==> config.mk <==
export PLATFORM = asap7
export DESIGN_NAME = datapath_ctrl
export DESIGN_NICKNAME = d
export VERILOG_FILES = /design/src/rtl/datapath_pkg.sv /design/src/rtl/ctrl_fifo.sv /design/src/rtl/datapath_ctrl.sv
export SDC_FILE = /design/constraint.sdc
export NUM_CORES = 1
export LEC_CHECK = 0
export ABC_CLOCK_PERIOD_IN_PS = 300
export BUFFER_PORTS_ARGS = -buffer_cell BUFx4_ASAP7_75t_R
export CAP_MARGIN = 20
export CELL_PAD_IN_SITES_DETAIL_PLACEMENT = 2
export CELL_PAD_IN_SITES_GLOBAL_PLACEMENT = 2
export CORE_MARGIN = 1.2
export CORE_UTILIZATION = 37
export CORNER = BC
export CTS_CLUSTER_SIZE = 24
export DETAILED_ROUTE_END_ITERATION = 10
export GPL_TIMING_DRIVEN = 0
export PLACE_DENSITY_LB_ADDON = 0.3
export SYNTH_ARGS = -nofsm -noshare
export SYNTH_HDL_FRONTEND = slang
export SYNTH_HIERARCHICAL = 1
export SYNTH_MINIMUM_KEEP_SIZE = 0
export SYNTH_SLANG_ARGS = --single-unit
==> constraint.sdc <==
# times in ps, capacitances in fF
create_clock -name clk -period 300 [get_ports clk]
set_input_delay 15 -clock clk [delete_from_list [all_inputs] [get_ports clk]]
set_output_delay 15 -clock clk [all_outputs]
set_load 2 [all_outputs]
==> src/rtl/datapath_pkg.sv <==
`default_nettype none
// +----------------------------------------------------------------------------+
// | Module      : datapath_pkg                                                 |
// | Description : Shared constants for the datapath controller: default       |
// |               result width, instruction field positions and the FSM        |
// |               state encoding.                                              |
// | Revision    : 1.0 - initial release                                        |
// +----------------------------------------------------------------------------+
package datapath_pkg;

    localparam int WORD_SIZE = 32;

    // Instruction word: [8:6] alu op, [5:4] addr1, [3:2] addr2, [1:0] addr3
    localparam int INSTR_W   = 9;
    localparam int ALU_W     = 3;
    localparam int ADDR_W    = 2;
    localparam int ALU_MSB   = 8;
    localparam int ALU_LSB   = 6;
    localparam int ADDR1_MSB = 5;
    localparam int ADDR1_LSB = 4;
    localparam int ADDR2_MSB = 3;
    localparam int ADDR2_LSB = 2;
    localparam int ADDR3_MSB = 1;
    localparam int ADDR3_LSB = 0;

    localparam int RETIRED_W = 8;

    typedef enum logic [1:0] {
        ST_IDLE   = 2'd0,
        ST_SETUP  = 2'd1,
        ST_WRITE  = 2'd2,
        ST_RETIRE = 2'd3
    } state_e;

endpackage
`default_nettype wire

==> src/rtl/ctrl_fifo.sv <==
`default_nettype none
// +----------------------------------------------------------------------------+
// | Module      : ctrl_fifo                                                    |
// | Description : Instruction queue for datapath_ctrl. FIFO_DEPTH must be a    |
// |               power of two (minimum 2) so the pointers wrap naturally.     |
// | Ports       : clk, rst (async, active-low)                                 |
// |               push/push_data - write request, ignored while full           |
// |               pop/pop_data   - read request, ignored while empty;          |
// |                                pop_data always shows the queue head        |
// |               full/empty     - derived from registered occupancy only      |
// | Revision    : 1.0 - initial release                                        |
// +----------------------------------------------------------------------------+
module ctrl_fifo
    import datapath_pkg::*;
#(
    parameter int FIFO_DEPTH = 4,
    parameter int DATA_W     = INSTR_W
) (
    input  logic              clk,
    input  logic              rst,
    input  logic              push,
    input  logic [DATA_W-1:0] push_data,
    input  logic              pop,
    output logic [DATA_W-1:0] pop_data,
    output logic              full,
    output logic              empty
);

    localparam int                PTR_W   = (FIFO_DEPTH > 1) ? $clog2(FIFO_DEPTH) : 1;
    localparam int                CNT_W   = PTR_W + 1;
    localparam logic [CNT_W-1:0]  C_DEPTH = CNT_W'(FIFO_DEPTH);

    logic [DATA_W-1:0] mem_q [FIFO_DEPTH];
    logic [PTR_W-1:0]  wr_ptr_q, wr_ptr_d;
    logic [PTR_W-1:0]  rd_ptr_q, rd_ptr_d;
    logic [CNT_W-1:0]  count_q, count_d;
    logic              do_push;
    logic              do_pop;

    assign full     = (count_q == C_DEPTH);
    assign empty    = (count_q == '0);
    assign pop_data = mem_q[rd_ptr_q];

    always_comb begin
        do_push  = push && !full;
        do_pop   = pop && !empty;
        wr_ptr_d = wr_ptr_q;
        rd_ptr_d = rd_ptr_q;
        count_d  = count_q;
        // Power-of-two depth: pointer overflow is the modulo wrap.
        if (do_push) begin
            wr_ptr_d = wr_ptr_q + 1'b1;
        end
        if (do_pop) begin
            rd_ptr_d = rd_ptr_q + 1'b1;
        end
        case ({do_push, do_pop})
            2'b10:   count_d = count_q + 1'b1;
            2'b01:   count_d = count_q - 1'b1;
            default: count_d = count_q;
        endcase
    end

    always_ff @(posedge clk or negedge rst) begin
        if (!rst) begin
            wr_ptr_q <= '0;
            rd_ptr_q <= '0;
            count_q  <= '0;
        end else begin
            wr_ptr_q <= wr_ptr_d;
            rd_ptr_q <= rd_ptr_d;
            count_q  <= count_d;
        end
    end

    // Storage needs no reset: an empty queue never exposes its contents.
    always_ff @(posedge clk) begin
        if (do_push) begin
            mem_q[wr_ptr_q] <= push_data;
        end
    end

endmodule
`default_nettype wire

==> src/rtl/datapath_ctrl.sv <==
`default_nettype none
// +----------------------------------------------------------------------------+
// | Module      : datapath_ctrl                                                |
// | Description : Queues 9-bit instructions and sequences each one through     |
// |               IDLE -> SETUP -> WRITE -> RETIRE, driving register-file      |
// |               addresses, ALU select and write enable of an external        |
// |               datapath and capturing its result.                           |
// | Ports       : clk, rst (async, active-low)                                 |
// |               in_valid/in_ready/in_instr - instruction push handshake      |
// |               addr1/addr2/addr3/alu/wr   - datapath control               |
// |               dp_result/dp_cout          - datapath result inputs         |
// |               out_result/out_cout        - result of last retired instr   |
// |               done/busy/retired          - status                         |
// | Revision    : 1.0 - initial release                                        |
// +----------------------------------------------------------------------------+
module datapath_ctrl #(
    parameter int WORD_SIZE  = datapath_pkg::WORD_SIZE,
    parameter int FIFO_DEPTH = 4
) (
    input  logic                               clk,
    input  logic                               rst,
    input  logic                               in_valid,
    output logic                               in_ready,
    input  logic [datapath_pkg::INSTR_W-1:0]   in_instr,
    output logic [datapath_pkg::ADDR_W-1:0]    addr1,
    output logic [datapath_pkg::ADDR_W-1:0]    addr2,
    output logic [datapath_pkg::ADDR_W-1:0]    addr3,
    output logic [datapath_pkg::ALU_W-1:0]     alu,
    output logic                               wr,
    input  logic [WORD_SIZE-1:0]               dp_result,
    input  logic                               dp_cout,
    output logic [WORD_SIZE-1:0]               out_result,
    output logic                               out_cout,
    output logic                               done,
    output logic                               busy,
    output logic [datapath_pkg::RETIRED_W-1:0] retired
);

    import datapath_pkg::state_e;
    import datapath_pkg::ST_IDLE;
    import datapath_pkg::ST_SETUP;
    import datapath_pkg::ST_WRITE;
    import datapath_pkg::ST_RETIRE;
    import datapath_pkg::INSTR_W;
    import datapath_pkg::ADDR_W;
    import datapath_pkg::ALU_W;
    import datapath_pkg::RETIRED_W;
    import datapath_pkg::ALU_MSB;
    import datapath_pkg::ALU_LSB;
    import datapath_pkg::ADDR1_MSB;
    import datapath_pkg::ADDR1_LSB;
    import datapath_pkg::ADDR2_MSB;
    import datapath_pkg::ADDR2_LSB;
    import datapath_pkg::ADDR3_MSB;
    import datapath_pkg::ADDR3_LSB;

    state_e                 state_q, state_d;
    logic [ADDR_W-1:0]      addr1_q, addr1_d;
    logic [ADDR_W-1:0]      addr2_q, addr2_d;
    logic [ADDR_W-1:0]      addr3_q, addr3_d;
    logic [ALU_W-1:0]       alu_q, alu_d;
    logic [WORD_SIZE-1:0]   result_q, result_d;
    logic                   cout_q, cout_d;
    logic [RETIRED_W-1:0]   retired_q, retired_d;

    logic                   fifo_pop;
    logic                   fifo_full;
    logic                   fifo_empty;
    logic [INSTR_W-1:0]     fifo_head;

    // The queue gates push with its own registered full flag, so in_ready
    // never depends on a same-cycle pop.
    ctrl_fifo #(
        .FIFO_DEPTH (FIFO_DEPTH),
        .DATA_W     (INSTR_W)
    ) u_fifo (
        .clk       (clk),
        .rst       (rst),
        .push      (in_valid),
        .push_data (in_instr),
        .pop       (fifo_pop),
        .pop_data  (fifo_head),
        .full      (fifo_full),
        .empty     (fifo_empty)
    );

    always_comb begin
        state_d   = state_q;
        addr1_d   = addr1_q;
        addr2_d   = addr2_q;
        addr3_d   = addr3_q;
        alu_d     = alu_q;
        result_d  = result_q;
        cout_d    = cout_q;
        retired_d = retired_q;
        fifo_pop  = 1'b0;
        case (state_q)
            ST_IDLE: begin
                if (!fifo_empty) begin
                    fifo_pop = 1'b1;
                    alu_d    = fifo_head[ALU_MSB:ALU_LSB];
                    addr1_d  = fifo_head[ADDR1_MSB:ADDR1_LSB];
                    addr2_d  = fifo_head[ADDR2_MSB:ADDR2_LSB];
                    addr3_d  = fifo_head[ADDR3_MSB:ADDR3_LSB];
                    state_d  = ST_SETUP;
                end
            end
            ST_SETUP: begin
                state_d = ST_WRITE;
            end
            ST_WRITE: begin
                // Capture on the edge that ends WRITE; the counter moves at the
                // same edge so it is already updated while done is high.
                result_d  = dp_result;
                cout_d    = dp_cout;
                retired_d = retired_q + 1'b1;
                state_d   = ST_RETIRE;
            end
            ST_RETIRE: begin
                state_d = ST_IDLE;
            end
            default: begin
                state_d = ST_IDLE;
            end
        endcase
    end

    always_ff @(posedge clk or negedge rst) begin
        if (!rst) begin
            state_q   <= ST_IDLE;
            addr1_q   <= '0;
            addr2_q   <= '0;
            addr3_q   <= '0;
            alu_q     <= '0;
            result_q  <= '0;
            cout_q    <= 1'b0;
            retired_q <= '0;
        end else begin
            state_q   <= state_d;
            addr1_q   <= addr1_d;
            addr2_q   <= addr2_d;
            addr3_q   <= addr3_d;
            alu_q     <= alu_d;
            result_q  <= result_d;
            cout_q    <= cout_d;
            retired_q <= retired_d;
        end
    end

    assign in_ready   = !fifo_full;
    assign addr1      = addr1_q;
    assign addr2      = addr2_q;
    assign addr3      = addr3_q;
    assign alu        = alu_q;
    assign wr         = (state_q == ST_WRITE);
    assign done       = (state_q == ST_RETIRE);
    assign busy       = (state_q != ST_IDLE) || !fifo_empty;
    assign out_result = result_q;
    assign out_cout   = cout_q;
    assign retired    = retired_q;

endmodule
`default_nettype wire

; Word level (Yosys, flattened, before mapping)
; Memories as Yosys holds them, arrays and structs flattened. A register that Yosys moved wholly into a read port is not among the register bits.
; Index checks and enable logic that the tools add are counted.
[classes]
n_reduce_logical = 11
n_addsub = 5
n_bitwise = 1
eq_ne = 7
n_mux = 7
[ops]
columns = cell, count
row1 = "adder 8 x 1 -> 8 bit, second input constant", 1
row2 = one-hot mux 2 bit (4 select lines), 1
row3 = "== test 2 bit, second input constant", 3
row4 = one-hot mux 3 bit (2 select lines), 1
row5 = "adder 2 x 1 -> 2 bit, second input constant", 2
row6 = "== test 2 x 1 -> 1 bit, second input constant", 2
row7 = 2-to-1 mux 1 bit, 4
row8 = nonzero test 2 bit, 2
row9 = "adder 3 x 1 -> 3 bit, second input constant", 1
row10 = "== test 3 bit, second input constant", 1
row11 = zero test 1 bit, 3
row12 = zero test 3 bit, 1
row13 = "subtractor 3 x 1 -> 3 bit, second input constant", 1
row14 = logical AND 1 bit, 2
row15 = zero test 2 bit, 1
row16 = 2-to-1 mux 2 bit, 1
row17 = "inequality test 2 bit, second input constant", 1
row18 = AND reduction 2 bit, 1
row19 = logical OR 1 bit, 1
row20 = NOT 1 bit, 1
[word_totals]
mem_bits_rw = 36
mem_count = 1
ff_bits = 50
in_bits = 45
[mem_list]
columns = name, depth, width, rd, rd_clocked_by_memory_dff, wr, line
row1 = u_fifo.mem_q, 4, 9, 1, 1, 1, ctrl_fifo.sv:33  ; logic [DATA_W-1:0] mem_q [FIFO_DEPTH];

; Depth between registers and ports, before layout
; Gate-level depths: netlist (run 1).
[logic_depth]
ltp_word = 6
depth_mapped = 11
depth_no_buf = 6

; By module
; The synthesis (run 1) kept the hierarchy.
[modules_own_cells]
columns = module, area_each_um2, instances, cells_per_inst
row1 = datapath_ctrl, 33.082, 1, 228
row2 = ctrl_fifo, 31.449, 1, 234

; Least setup slack after synthesis (run 1)
; Ideal clock, no wire load.
[synth_timing]
kind = register -> register
start = register u_fifo.count_q[1]
end = register u_fifo.count_q[0]
path_slack_ps = 50.7
synth_period_minus_slack_ps = 249.3
n_path_buf = 5
stages_incl_launch_ff = 12
arrival_time_ps = 234.6
setup_time_ps = 14.7
cell_sequence = DFFASRHQNx1 BUFx6f AND3x1 BUFx2 INVx1 AND3x1 BUFx3 BUFx3 BUFx2 XOR2x2 OR2x2 XNOR2x2
[synth_between]
elab_chain_len = 6
word_cells_on_any_way = 12
cone_classes = eq/ne (3) / mux (3) / reduce/logical (6)
[synth_rtl]
columns = element, line
row1 = from (decl), ctrl_fifo.sv:36  ; logic [CNT_W-1:0] count_q, count_d;
row2 = from (signal assigned), ctrl_fifo.sv:72  ; count_q <= count_d;
row3 = zero test 3 bit *, ctrl_fifo.sv:41  ; assign empty = (count_q == '0);
row4 = named net fifo_empty, datapath_ctrl.sv:68  ; logic fifo_empty;
row5 = 2-to-1 mux 1 bit *, datapath_ctrl.sv:99  ; if (!fifo_empty) begin
row6 = 2-to-1 mux 1 bit *, datapath_ctrl.sv:97  ; case (state_q)
row7 = named net fifo_pop, datapath_ctrl.sv:66  ; logic fifo_pop;
row8 = logical AND 1 bit *, ctrl_fifo.sv:46  ; do_pop = pop && !empty;
row9 = == test 2 x 1 -> 1 bit or == test 2 bit (tied branches), ctrl_fifo.sv:57  ; case ({do_push, do_pop})
row10 = one-hot mux 3 bit (2 select lines) or nonzero test 2 bit (tied branches), n/a
; Mark *: on every way through the listed nets, which the timed path passes. The rest lies on a longest branch.
; A chain may end at the register's enable or synchronous reset.

; Worst setup path after layout (run 1)
[layout_timing]
start = register u_fifo.count_q[2]
end = register u_fifo.count_q[0]
; The elaborated chain is that of the path after synthesis.

==> flow_metrics.tcl, run 1 <==
set metrics [dict create \
    crit_type "reg -> reg" \
    cts_tree "built" \
    async_reset_ff_frac 0.621 \
    status "finished clean" \
    multi_input_area_sq_um 25.1 \
    vdd_drop_max_v 0.00614 \
    p_int_w 0.00181 \
    finalCritPeriodShare 0.884 \
    drive_above_1_share 0.397 \
    synth_area_sq_um 64.5 \
    dr.pass1.iters 3 \
    vias 4801 \
    ys_seq_area_frac 0.509 \
    setup_violations 0 \
    final_nets 729 \
    grt_pass1_wl_mm 2.61 \
    portBuffers 98 \
    power.share.clock 0.112 \
    final.min_clock_period_ps 265 \
    ctsResizeCount 0 \
    arrival_ps 302 \
    crit_path_top_delay_cell "DFFASRHQNx1" \
    die_area_sq_um 244 \
    final-instance-count-excl-fill 784 \
    p_comb_frac 0.539 \
    powerDensity_nw_per_um2 32800 \
    start_util 0.379 \
    hold_viol 0 \
    wl_per_cell_um 2.10 \
    ys_types 33 \
    drt_iter0_markers 101 \
    layout_commonest_cell "BUFx4" \
    grt_max_degree 39 \
    dp.cells 713 \
    die_x_um 15.6 \
    p_sw_frac 0.356 \
    gp_congestion 0.536 \
    seq_power_share 0.349 \
    first_global_vias 4828 \
    critPathMaxStageDelay_ps 42 \
    avgViaCountPerCell 6.12 \
    dp_hpwl_mm 1.11 \
    cts_root_buf "BUFx4" \
    netlist_instances 462 \
    critPathMaxFanout 10 \
    tns_ps 0 \
    clk_pin_slew_worst_paths_ps 21 \
    diodes 0 \
    grtUsageTotal 0.0841 \
    p_total_w 0.00281 \
    startpoint_type "flop" \
    p_switching_w 0.00100 \
    yosys_warnings 33 \
    ctsLongestPathBuffers 2 \
    drt-total-wl_mm 1.65 \
    maxSlewViolCount 0 \
    wirelength_m2_um 695 \
    path_delay_family "buffers and inverters" \
    rows 48 \
    maxCapViolCount 0 \
    avgSynthCellArea_sq_um 0.140 \
    clock-sinks 95 \
    postSynth.topFlopCell "DFFASRHQNx1" \
    die_y_um 15.6 \
    syn_to_final_growth_pct 33.0 \
    dp_slack_ps 37.3 \
    seqCellArea_sq_um 32.9 \
    yosys_register_bits 95 \
    worst_pin_slew_ps 101 \
    rsz0062_at_grt "no" \
    finalClockSkew_ps 3.58 \
    core-area_sq_um 170 \
    end_kind "flop" \
    postCtsSetupRepairBufs 0 \
    power.leakage_nw 46.1 \
    io_pins 99 \
    drc 0 \
    clkLatencyLatePin_ps 49 \
    m4_length_um 87 \
    crit_top_cell "BUFx3" \
    ant_nets 0 \
    cts-htree-levels 3 \
    hp-class "in -> reg" \
    wl_m3_um 819 \
    max_freq_ghz 3.77 \
    crit_chain "BUFx3 -> AND3x1 -> BUFx2 -> INVx1 -> AND3x1 -> BUFx3 -> BUFx3 -> BUFx2 -> XOR2x2 -> OR2x2 -> XNOR2x2" \
    final_cell_mix "BUFx4, INVx1, BUFx2, AO21x1" \
    required_ps 337 \
    cts_buffers 9 \
    fill_cells 1167 \
    worst_slack_ps 34.8 \
    slew_headroom 0.683 \
    cp_num_buf_inv 6 \
    grt.overflow.total 0 \
]
registers in the layout (all words and copies together) (netlist names):
register,count
addr1,2
addr2,2
addr3,2
alu,3
out_cout,1
out_result,32
retired,8
state_q,2
u_fifo/count_q,3
u_fifo/mem_q,36
u_fifo/rd_ptr_q,2
u_fifo/wr_ptr_q,2
synth_stat cells, types with 3 or more instances:
library cell / count / share of area
INVx1: 77 / 0.052
AO21x1: 62 / 0.084
DFFASRHQNx1: 59 / 0.35
AND3x1: 47 / 0.064
NAND2x1: 46 / 0.062
DFFHQNx1: 36 / 0.16
OA21x2: 36 / 0.057
BUFx2: 19 / 0.021
NOR2x1: 14 / 0.019
OA211x2: 10 / 0.018
XNOR2x2: 7 / 0.017
BUFx6f: 5 / 0.011
AND2x2: 4 / 0.0054
OR2x2: 4 / 0.0054
OR3x1: 4 / 0.0054
BUFx3: 3 / 0.0041
NAND2x2: 3 / 0.0068
OAI21x1: 3 / 0.0054
XNOR2x1: 3 / 0.0081
path summary, 6_finish.rpt:
| path | start | end | slack, ps | depth (start not counted) |
|---|---|---|---|---|
| max in group asynchronous | rst | out_result[1] | 229 | 5 |
| worst min register to register | retired[7] | retired[7] | 42 | 2 |
| worst max register to register | u_fifo/count_q[2] | u_fifo/count_q[0] | 35 | 11 |
| worst max-delay path | u_fifo/count_q[2] | u_fifo/count_q[0] | 35 | 11 |
| min in group asynchronous | rst | u_fifo/count_q[2] | 12 | 4 |
| worst min-delay path | dp_result[15] | out_result[15] | 4 | 4 |
metal layers:
layer | share of wire | track usage | vias up
M6 | 0 | 0 | 0
M4 | 0.053 | 0.0160 | 58
M5 | 0.026 | 0.0240 | 0
M7 | 0 | 0 | -
M3 | 0.50 | 0.175 | 221
M1 | - | - | 1848
M2 | 0.42 | 0.193 | 2674
power by group through the flow:
| stage | combinational [W] | clock (W) | sequential (W) |
|---|---|---|---|
| global placement | 0.00147 | 0 | 0.000994 |
| detailed placement | 0.00149 | 0 | 0.00100 |
| global route | 0.00159 | 0.000332 | 0.000998 |
| floorplan | 0.00112 | 0 | 0.000984 |
| finish | 0.00152 | 0.000314 | 0.000983 |
| CTS | 0.00152 | 0.000319 | 0.000983 |
layout make-up:
class	instances	area share
multi-input cells	256	0.292
repair buffers	154	0.164
plain buffers	30	0.0352
flip-flops and latches	95	0.383
inverters	79	0.0406
clock buffers	12	0.0199
well taps	96	0.0326
tie cells	59	0.0301
clock inverters	3	0.00238
worst reg2reg max path: stages (launching register included):
cell         delay [ps]
DFFASRHQNx1          42
BUFx3                21
AND3x1               14
BUFx2                18
INVx1                 8
AND3x1               18
BUFx3                22
BUFx3                25
BUFx2                24
XOR2x2               29
OR2x2                14
XNOR2x2              20
through the flow:
stage / util / area [sq um] / hold WS, ps
2_1_floorplan: - / 67.0 / -1.90
3_3_place_gp: 0.469 / 79.8 / 37.9
3_5_place_dp: 0.469 / 79.8 / 38.2
4_1_cts: 0.505 / 85.8 / 0.974
5_1_grt: 0.505 / 85.8 / 0.903
6_report: 0.505 / 85.8 / 3.82
cells by family after synthesis:
kind of cell	count (synthesis)	share of synthesized area
and+or+nand+nor	126	0.177
AOI/OAI and AO/OA	118	0.181
xor gates and xnor gates	12	0.0305
DFF	95	0.509
other	2	0.00136
buffers and inverters	109	0.101
repair_timing:
action | in CTS | in global routing
endpoints found under the hold margin | 130 | 0
endpoints found under the setup margin | 0 | 0
hold buffers | 56 | 0
No activity file was read; power rests on OpenSTA's default activity.
==> run 2: changes to the inputs <==
CORE_ASPECT_RATIO = 0.9   (was unset)
SKIP_LAST_GASP = 1   (was unset)
==> run 2 against run 1 <==
Net effect:
- flip-flop and latch count is the same
- cell area up 0.10%
- clock skew increased by 0.37 ps
- clock power up 2%
- utilization is 0.48 points higher
- wire length grew 4.1%
- sequential power about the same
- register-to-register slack got worse by 2 ps
- critical path type unchanged
- largest power group unchanged
==> flow_metrics.tcl, run 2 (synthesis results as in run 1) <==
set metrics [dict create \
    status "finished clean" \
    core-area_sq_um 169 \
    hold_viol 0 \
    critPathMaxFanout 10 \
    setup_violations 0 \
    max_freq_ghz 3.74 \
    required_ps 336 \
    end_kind "flop" \
    grt.overflow.total 0 \
    clock-sinks 95 \
    maxSlewViolCount 0 \
    gp_congestion 0.552 \
    dr.pass1.iters 4 \
    die_y_um 14.9 \
    tns_ps 0 \
    final_cell_mix "BUFx4, INVx1, BUFx2, AO21x1" \
    start_util 0.383 \
    wl_per_cell_um 2.20 \
    vias 4876 \
    slew_headroom 0.681 \
    avgViaCountPerCell 6.26 \
    r2r-end "u_fifo/count_q[0]" \
    ant_nets 0 \
    clk_pin_slew_worst_paths_ps 23 \
    finalClockSkew_ps 3.95 \
    diodes 0 \
    drc 0 \
    cts-htree-levels 3 \
    largest_register_ffs 36 \
    dp_slack_ps 36.9 \
    power.leakage_nw 46.1 \
    rows 45 \
    die_x_um 16.3 \
    vdd_drop_max_v 0.00715 \
    grt_max_degree 31 \
    final.min_clock_period_ps 267 \
    hp-class "in -> reg" \
    r2r_start "u_fifo/count_q[2]" \
    io_pins 99 \
    regMostFlops "u_fifo/mem_q" \
    drive_above_1_share 0.398 \
    crit_type "reg -> reg" \
    final_area_sq_um 85.9 \
    cts_root_buf "BUFx4" \
    reg2reg_depth 11 \
    worst_pin_slew_ps 102 \
    ctsResizeCount 0 \
    cts_buffers 9 \
    first_global_vias 5019 \
    maxCapViolCount 0 \
    worst_slack_ps 32.7 \
    drt-total-wl_mm 1.71 \
    layout_commonest_cell "BUFx4" \
    drt_iter0_markers 66 \
    clkLatencyLatePin_ps 49 \
    rsz0062_at_grt "no" \
    portBuffers 98 \
    startpoint_type "flop" \
    powerDensity_nw_per_um2 33000 \
    die_area_sq_um 244 \
    syn_to_final_growth_pct 33.1 \
    worst_hold_slack_ps 3.86 \
    grt_pass1_wl_mm 2.69 \
    finalCritPeriodShare 0.891 \
    p_total_w 0.00283 \
    holdPathEnd "out_result[0]" \
    arrival_ps 303 \
    r2r_slack_ps 33 \
    ctsLongestPathBuffers 2 \
    hold_path_depth 4 \
    crit_start "u_fifo/count_q[2]" \
    placed_area_sq_um 79.7 \
    dp_hpwl_mm 1.15 \
    final_nets 729 \
    hp-start "dp_result[0]" \
    grtUsageTotal 0.0868 \
    cts_tree "built" \
]
run 2: cell types whose count changed in the layout (fill, tap and decap cells not counted), sizes merged:
cell     delta
BUF         -1
CKINVDC     +1
INV         +1
run 2: worst max path at each step:
stage | endpoint | slack (ps) | cells after the start
finish | u_fifo/count_q[0] | 33 | 11
global route | u_fifo/count_q[0] | 25 | 11
CTS | u_fifo/count_q[0] | 30 | 11
detailed placement | u_fifo/count_q[0] | 37 | 11
global placement | u_fifo/count_q[0] | 39 | 11
floorplan | u_fifo/count_q[0] | 51 | 11
run 2: report_power, final:
group / switching, W / internal (W) / total, W
registers: 0.000135 / 0.000847 / 0.000982
clock network: 0.000177 / 0.000143 / 0.000319
logic: 0.000719 / 0.000811 / 0.00153
total: 0.00103 / 0.00180 / 0.00283
run 2: metal layers:
layer | GRT usage | wire length [um]
M2 | 0.202 | 717
M3 | 0.177 | 833
M4 | 0.0194 | 115
M5 | 0.0225 | 48
M6 | 0 | 0
M7 | 0 | 0
run 2: area by class of cell:
type / count / area (sq um)
well taps: 90 / 2.62
inverters: 79 / 3.48
repair buffers: 154 / 14.1
plain buffers: 30 / 3.02
clock inverters: 5 / 0.642
tie cells: 59 / 2.58
flip-flops and latches: 95 / 32.9
clock buffers: 11 / 1.53
fillers: 1143 / 82.7
multi-input cells: 256 / 25.1
run 2: critical path, stage by stage, from the launching register on:
cell	delay, ps
DFFASRHQNx1	41
BUFx3	21
AND3x1	14
BUFx2	18
INVx1	8
AND3x1	18
BUFx3	21
BUFx3	24
BUFx2	24
XOR2x2	28
OR2x2	14
XNOR2x2	20
run 2: through the flow:
| stage | cells | util |
|---|---|---|
| 5_1_grt | 779 | 0.509 |
| 3_5_place_dp | 707 | 0.472 |
| 2_1_floorplan | 519 | - |
| 4_1_cts | 779 | 0.509 |
| 3_3_place_gp | 707 | 0.472 |
| 6_report | 779 | 0.509 |
run 2: repair_timing:
item	CTS	global route
setup endpoints to repair	0	0
hold endpoints to repair	130	0
hold buffers	56	0
setup buffers	0	0
==> run 3: changes to the inputs <==
RECOVER_POWER = 50   (was unset)
==> run 3 against run 2 <==
Net effect:
- clock power about the same
- register-to-register slack worse by 2 ps
- flip-flop and latch count did not move
- cell count unchanged
- count of clock-buffer cells in the layout unchanged
- critical endpoint unchanged
- largest cell class unchanged
- highest routed layer unchanged
==> flow_metrics.tcl, run 3 (synthesis results as in run 1) <==
set metrics [dict create \
    status "finished clean" \
    wl_per_cell_um 2.20 \
    worst_hold_slack_ps 3.86 \
    gp_congestion 0.552 \
    core-area_sq_um 169 \
    final.min_clock_period_ps 269 \
    largest_register_ffs 36 \
    drt-total-wl_mm 1.71 \
    maxCapViolCount 0 \
    clock-sinks 95 \
    dp_hpwl_mm 1.15 \
    hold_viol 0 \
    die_area_sq_um 244 \
    die_x_um 16.3 \
    critPathMaxFanout 10 \
    setup_violations 0 \
    portBuffers 98 \
    die_y_um 14.9 \
    crit_type "reg -> reg" \
    required_ps 338 \
    drc 0 \
    end_kind "flop" \
    grtUsageTotal 0.0868 \
    maxSlewViolCount 0 \
    rsz0062_at_grt "no" \
    slew_headroom 0.666 \
    startpoint_type "flop" \
    cts_buffers 9 \
    cts_root_buf "BUFx4" \
    layout_commonest_cell "BUFx4" \
    start_util 0.383 \
    first_global_vias 5019 \
    rows 45 \
    drive_above_1_share 0.396 \
    io_pins 99 \
    cts_tree "built" \
    diodes 0 \
    vias 4876 \
    syn_to_final_growth_pct 32.9 \
    regMostFlops "u_fifo/mem_q" \
    finalClockSkew_ps 3.95 \
    max_freq_ghz 3.72 \
    ctsResizeCount 0 \
    grt_max_degree 31 \
    dr.pass1.iters 4 \
    tns_ps 0 \
    ant_nets 0 \
    final_cell_mix "BUFx4, INVx1, BUFx2, AO21x1" \
    clkLatencyLatePin_ps 49 \
    ctsLongestPathBuffers 2 \
    clk_pin_slew_worst_paths_ps 23 \
    powerDensity_nw_per_um2 32900 \
    avgViaCountPerCell 6.26 \
    arrival_ps 307 \
    cts-htree-levels 3 \
    grt_pass1_wl_mm 2.69 \
    hp-class "in -> reg" \
    drt_iter0_markers 66 \
    final_nets 729 \
    worst_pin_slew_ps 107 \
    finalCritPeriodShare 0.897 \
    vdd_drop_max_v 0.00712 \
    power.leakage_nw 45.9 \
    grt.overflow.total 0 \
    fill_cells 1143 \
]
==> run 3: changes by cell type in the layout (fill, tap and decap cells not counted) <==
cell / delta
BUFx2: +2
BUFx4: -1
BUFx6f: -1
INVx1: +1
INVx2: -1
==> run 3: report_power, final <==
group / switching (W) / total (W) / internal [W]
Sequential: 0.000135 / 0.000982 / 0.000847
Combinational: 0.000718 / 0.00153 / 0.000807
Clock: 0.000177 / 0.000319 / 0.000143
==> run 3: path summary, 6_finish.rpt <==
check | from | endpoint | slack (ps) | cells after the start
worst max-delay path | u_fifo/count_q[0] | u_fifo/count_q[0] | 31 | 11
worst min-delay path | dp_result[0] | out_result[0] | 4 | 4
worst max register to register | u_fifo/count_q[0] | u_fifo/count_q[0] | 31 | 11
worst min register to register | retired[7] | retired[7] | 43 | 2
max in group asynchronous | rst | retired[3] | 202 | 5
min in group asynchronous | rst | out_result[31] | 16 | 4
==> run 3: layout make-up <==
| class | count | area (sq um) | share of cell area |
|---|---|---|---|
| Timing Repair Buffer | 154 | 14.1 | 0.164 |
| Tie cell | 59 | 2.58 | 0.0301 |
| Sequential cell | 95 | 32.9 | 0.383 |
| Clock buffer | 11 | 1.53 | 0.0178 |
| Tap cell | 90 | 2.62 | 0.0306 |
| Multi-Input combinational cell | 256 | 25.1 | 0.292 |
| Clock inverter | 5 | 0.642 | 0.00748 |
| Buffer | 30 | 2.95 | 0.0343 |
| Inverter | 79 | 3.47 | 0.0404 |
==> run 3: timing repair <==
| item | in CTS | in global routing |
|---|---|---|
| setup buffers | 0 | 0 |
| hold buffers | 56 | 0 |
| endpoints found under the hold margin | 130 | 0 |
==> run 3: stage by stage <==
| step | total power [W] | setup WS, ps | utilization | instances | instance area, sq um |
|---|---|---|---|---|---|
| 2_1_floorplan | 0.00210 | 50.7 | - | 519 | 67.0 |
| 3_3_place_gp | 0.00248 | 38.5 | 0.472 | 707 | 79.7 |
| 3_5_place_dp | 0.00250 | 36.9 | 0.472 | 707 | 79.7 |
| 4_1_cts | 0.00284 | 30.3 | 0.509 | 779 | 85.9 |
| 5_1_grt | 0.00293 | 21.9 | 0.509 | 779 | 85.8 |
| 6_report | 0.00283 | 30.9 | 0.509 | 779 | 85.8 |
==> run 3: critical path: stages, from the launching register on <==
cell and delay (ps):
DFFASRHQNx1 41, BUFx2 24, AND3x1 16, BUFx2 18, INVx1 8, AND3x1 18
BUFx3 21, BUFx3 24, BUFx2 24, XOR2x2 28, OR2x2 14, XNOR2x2 20
==> run 3: layer usage <==
layer	GRT usage	routed length [um]
M5	0.0225	48
M4	0.0194	115
M2	0.202	717
M6	0	0
M3	0.177	833
M7	0	0
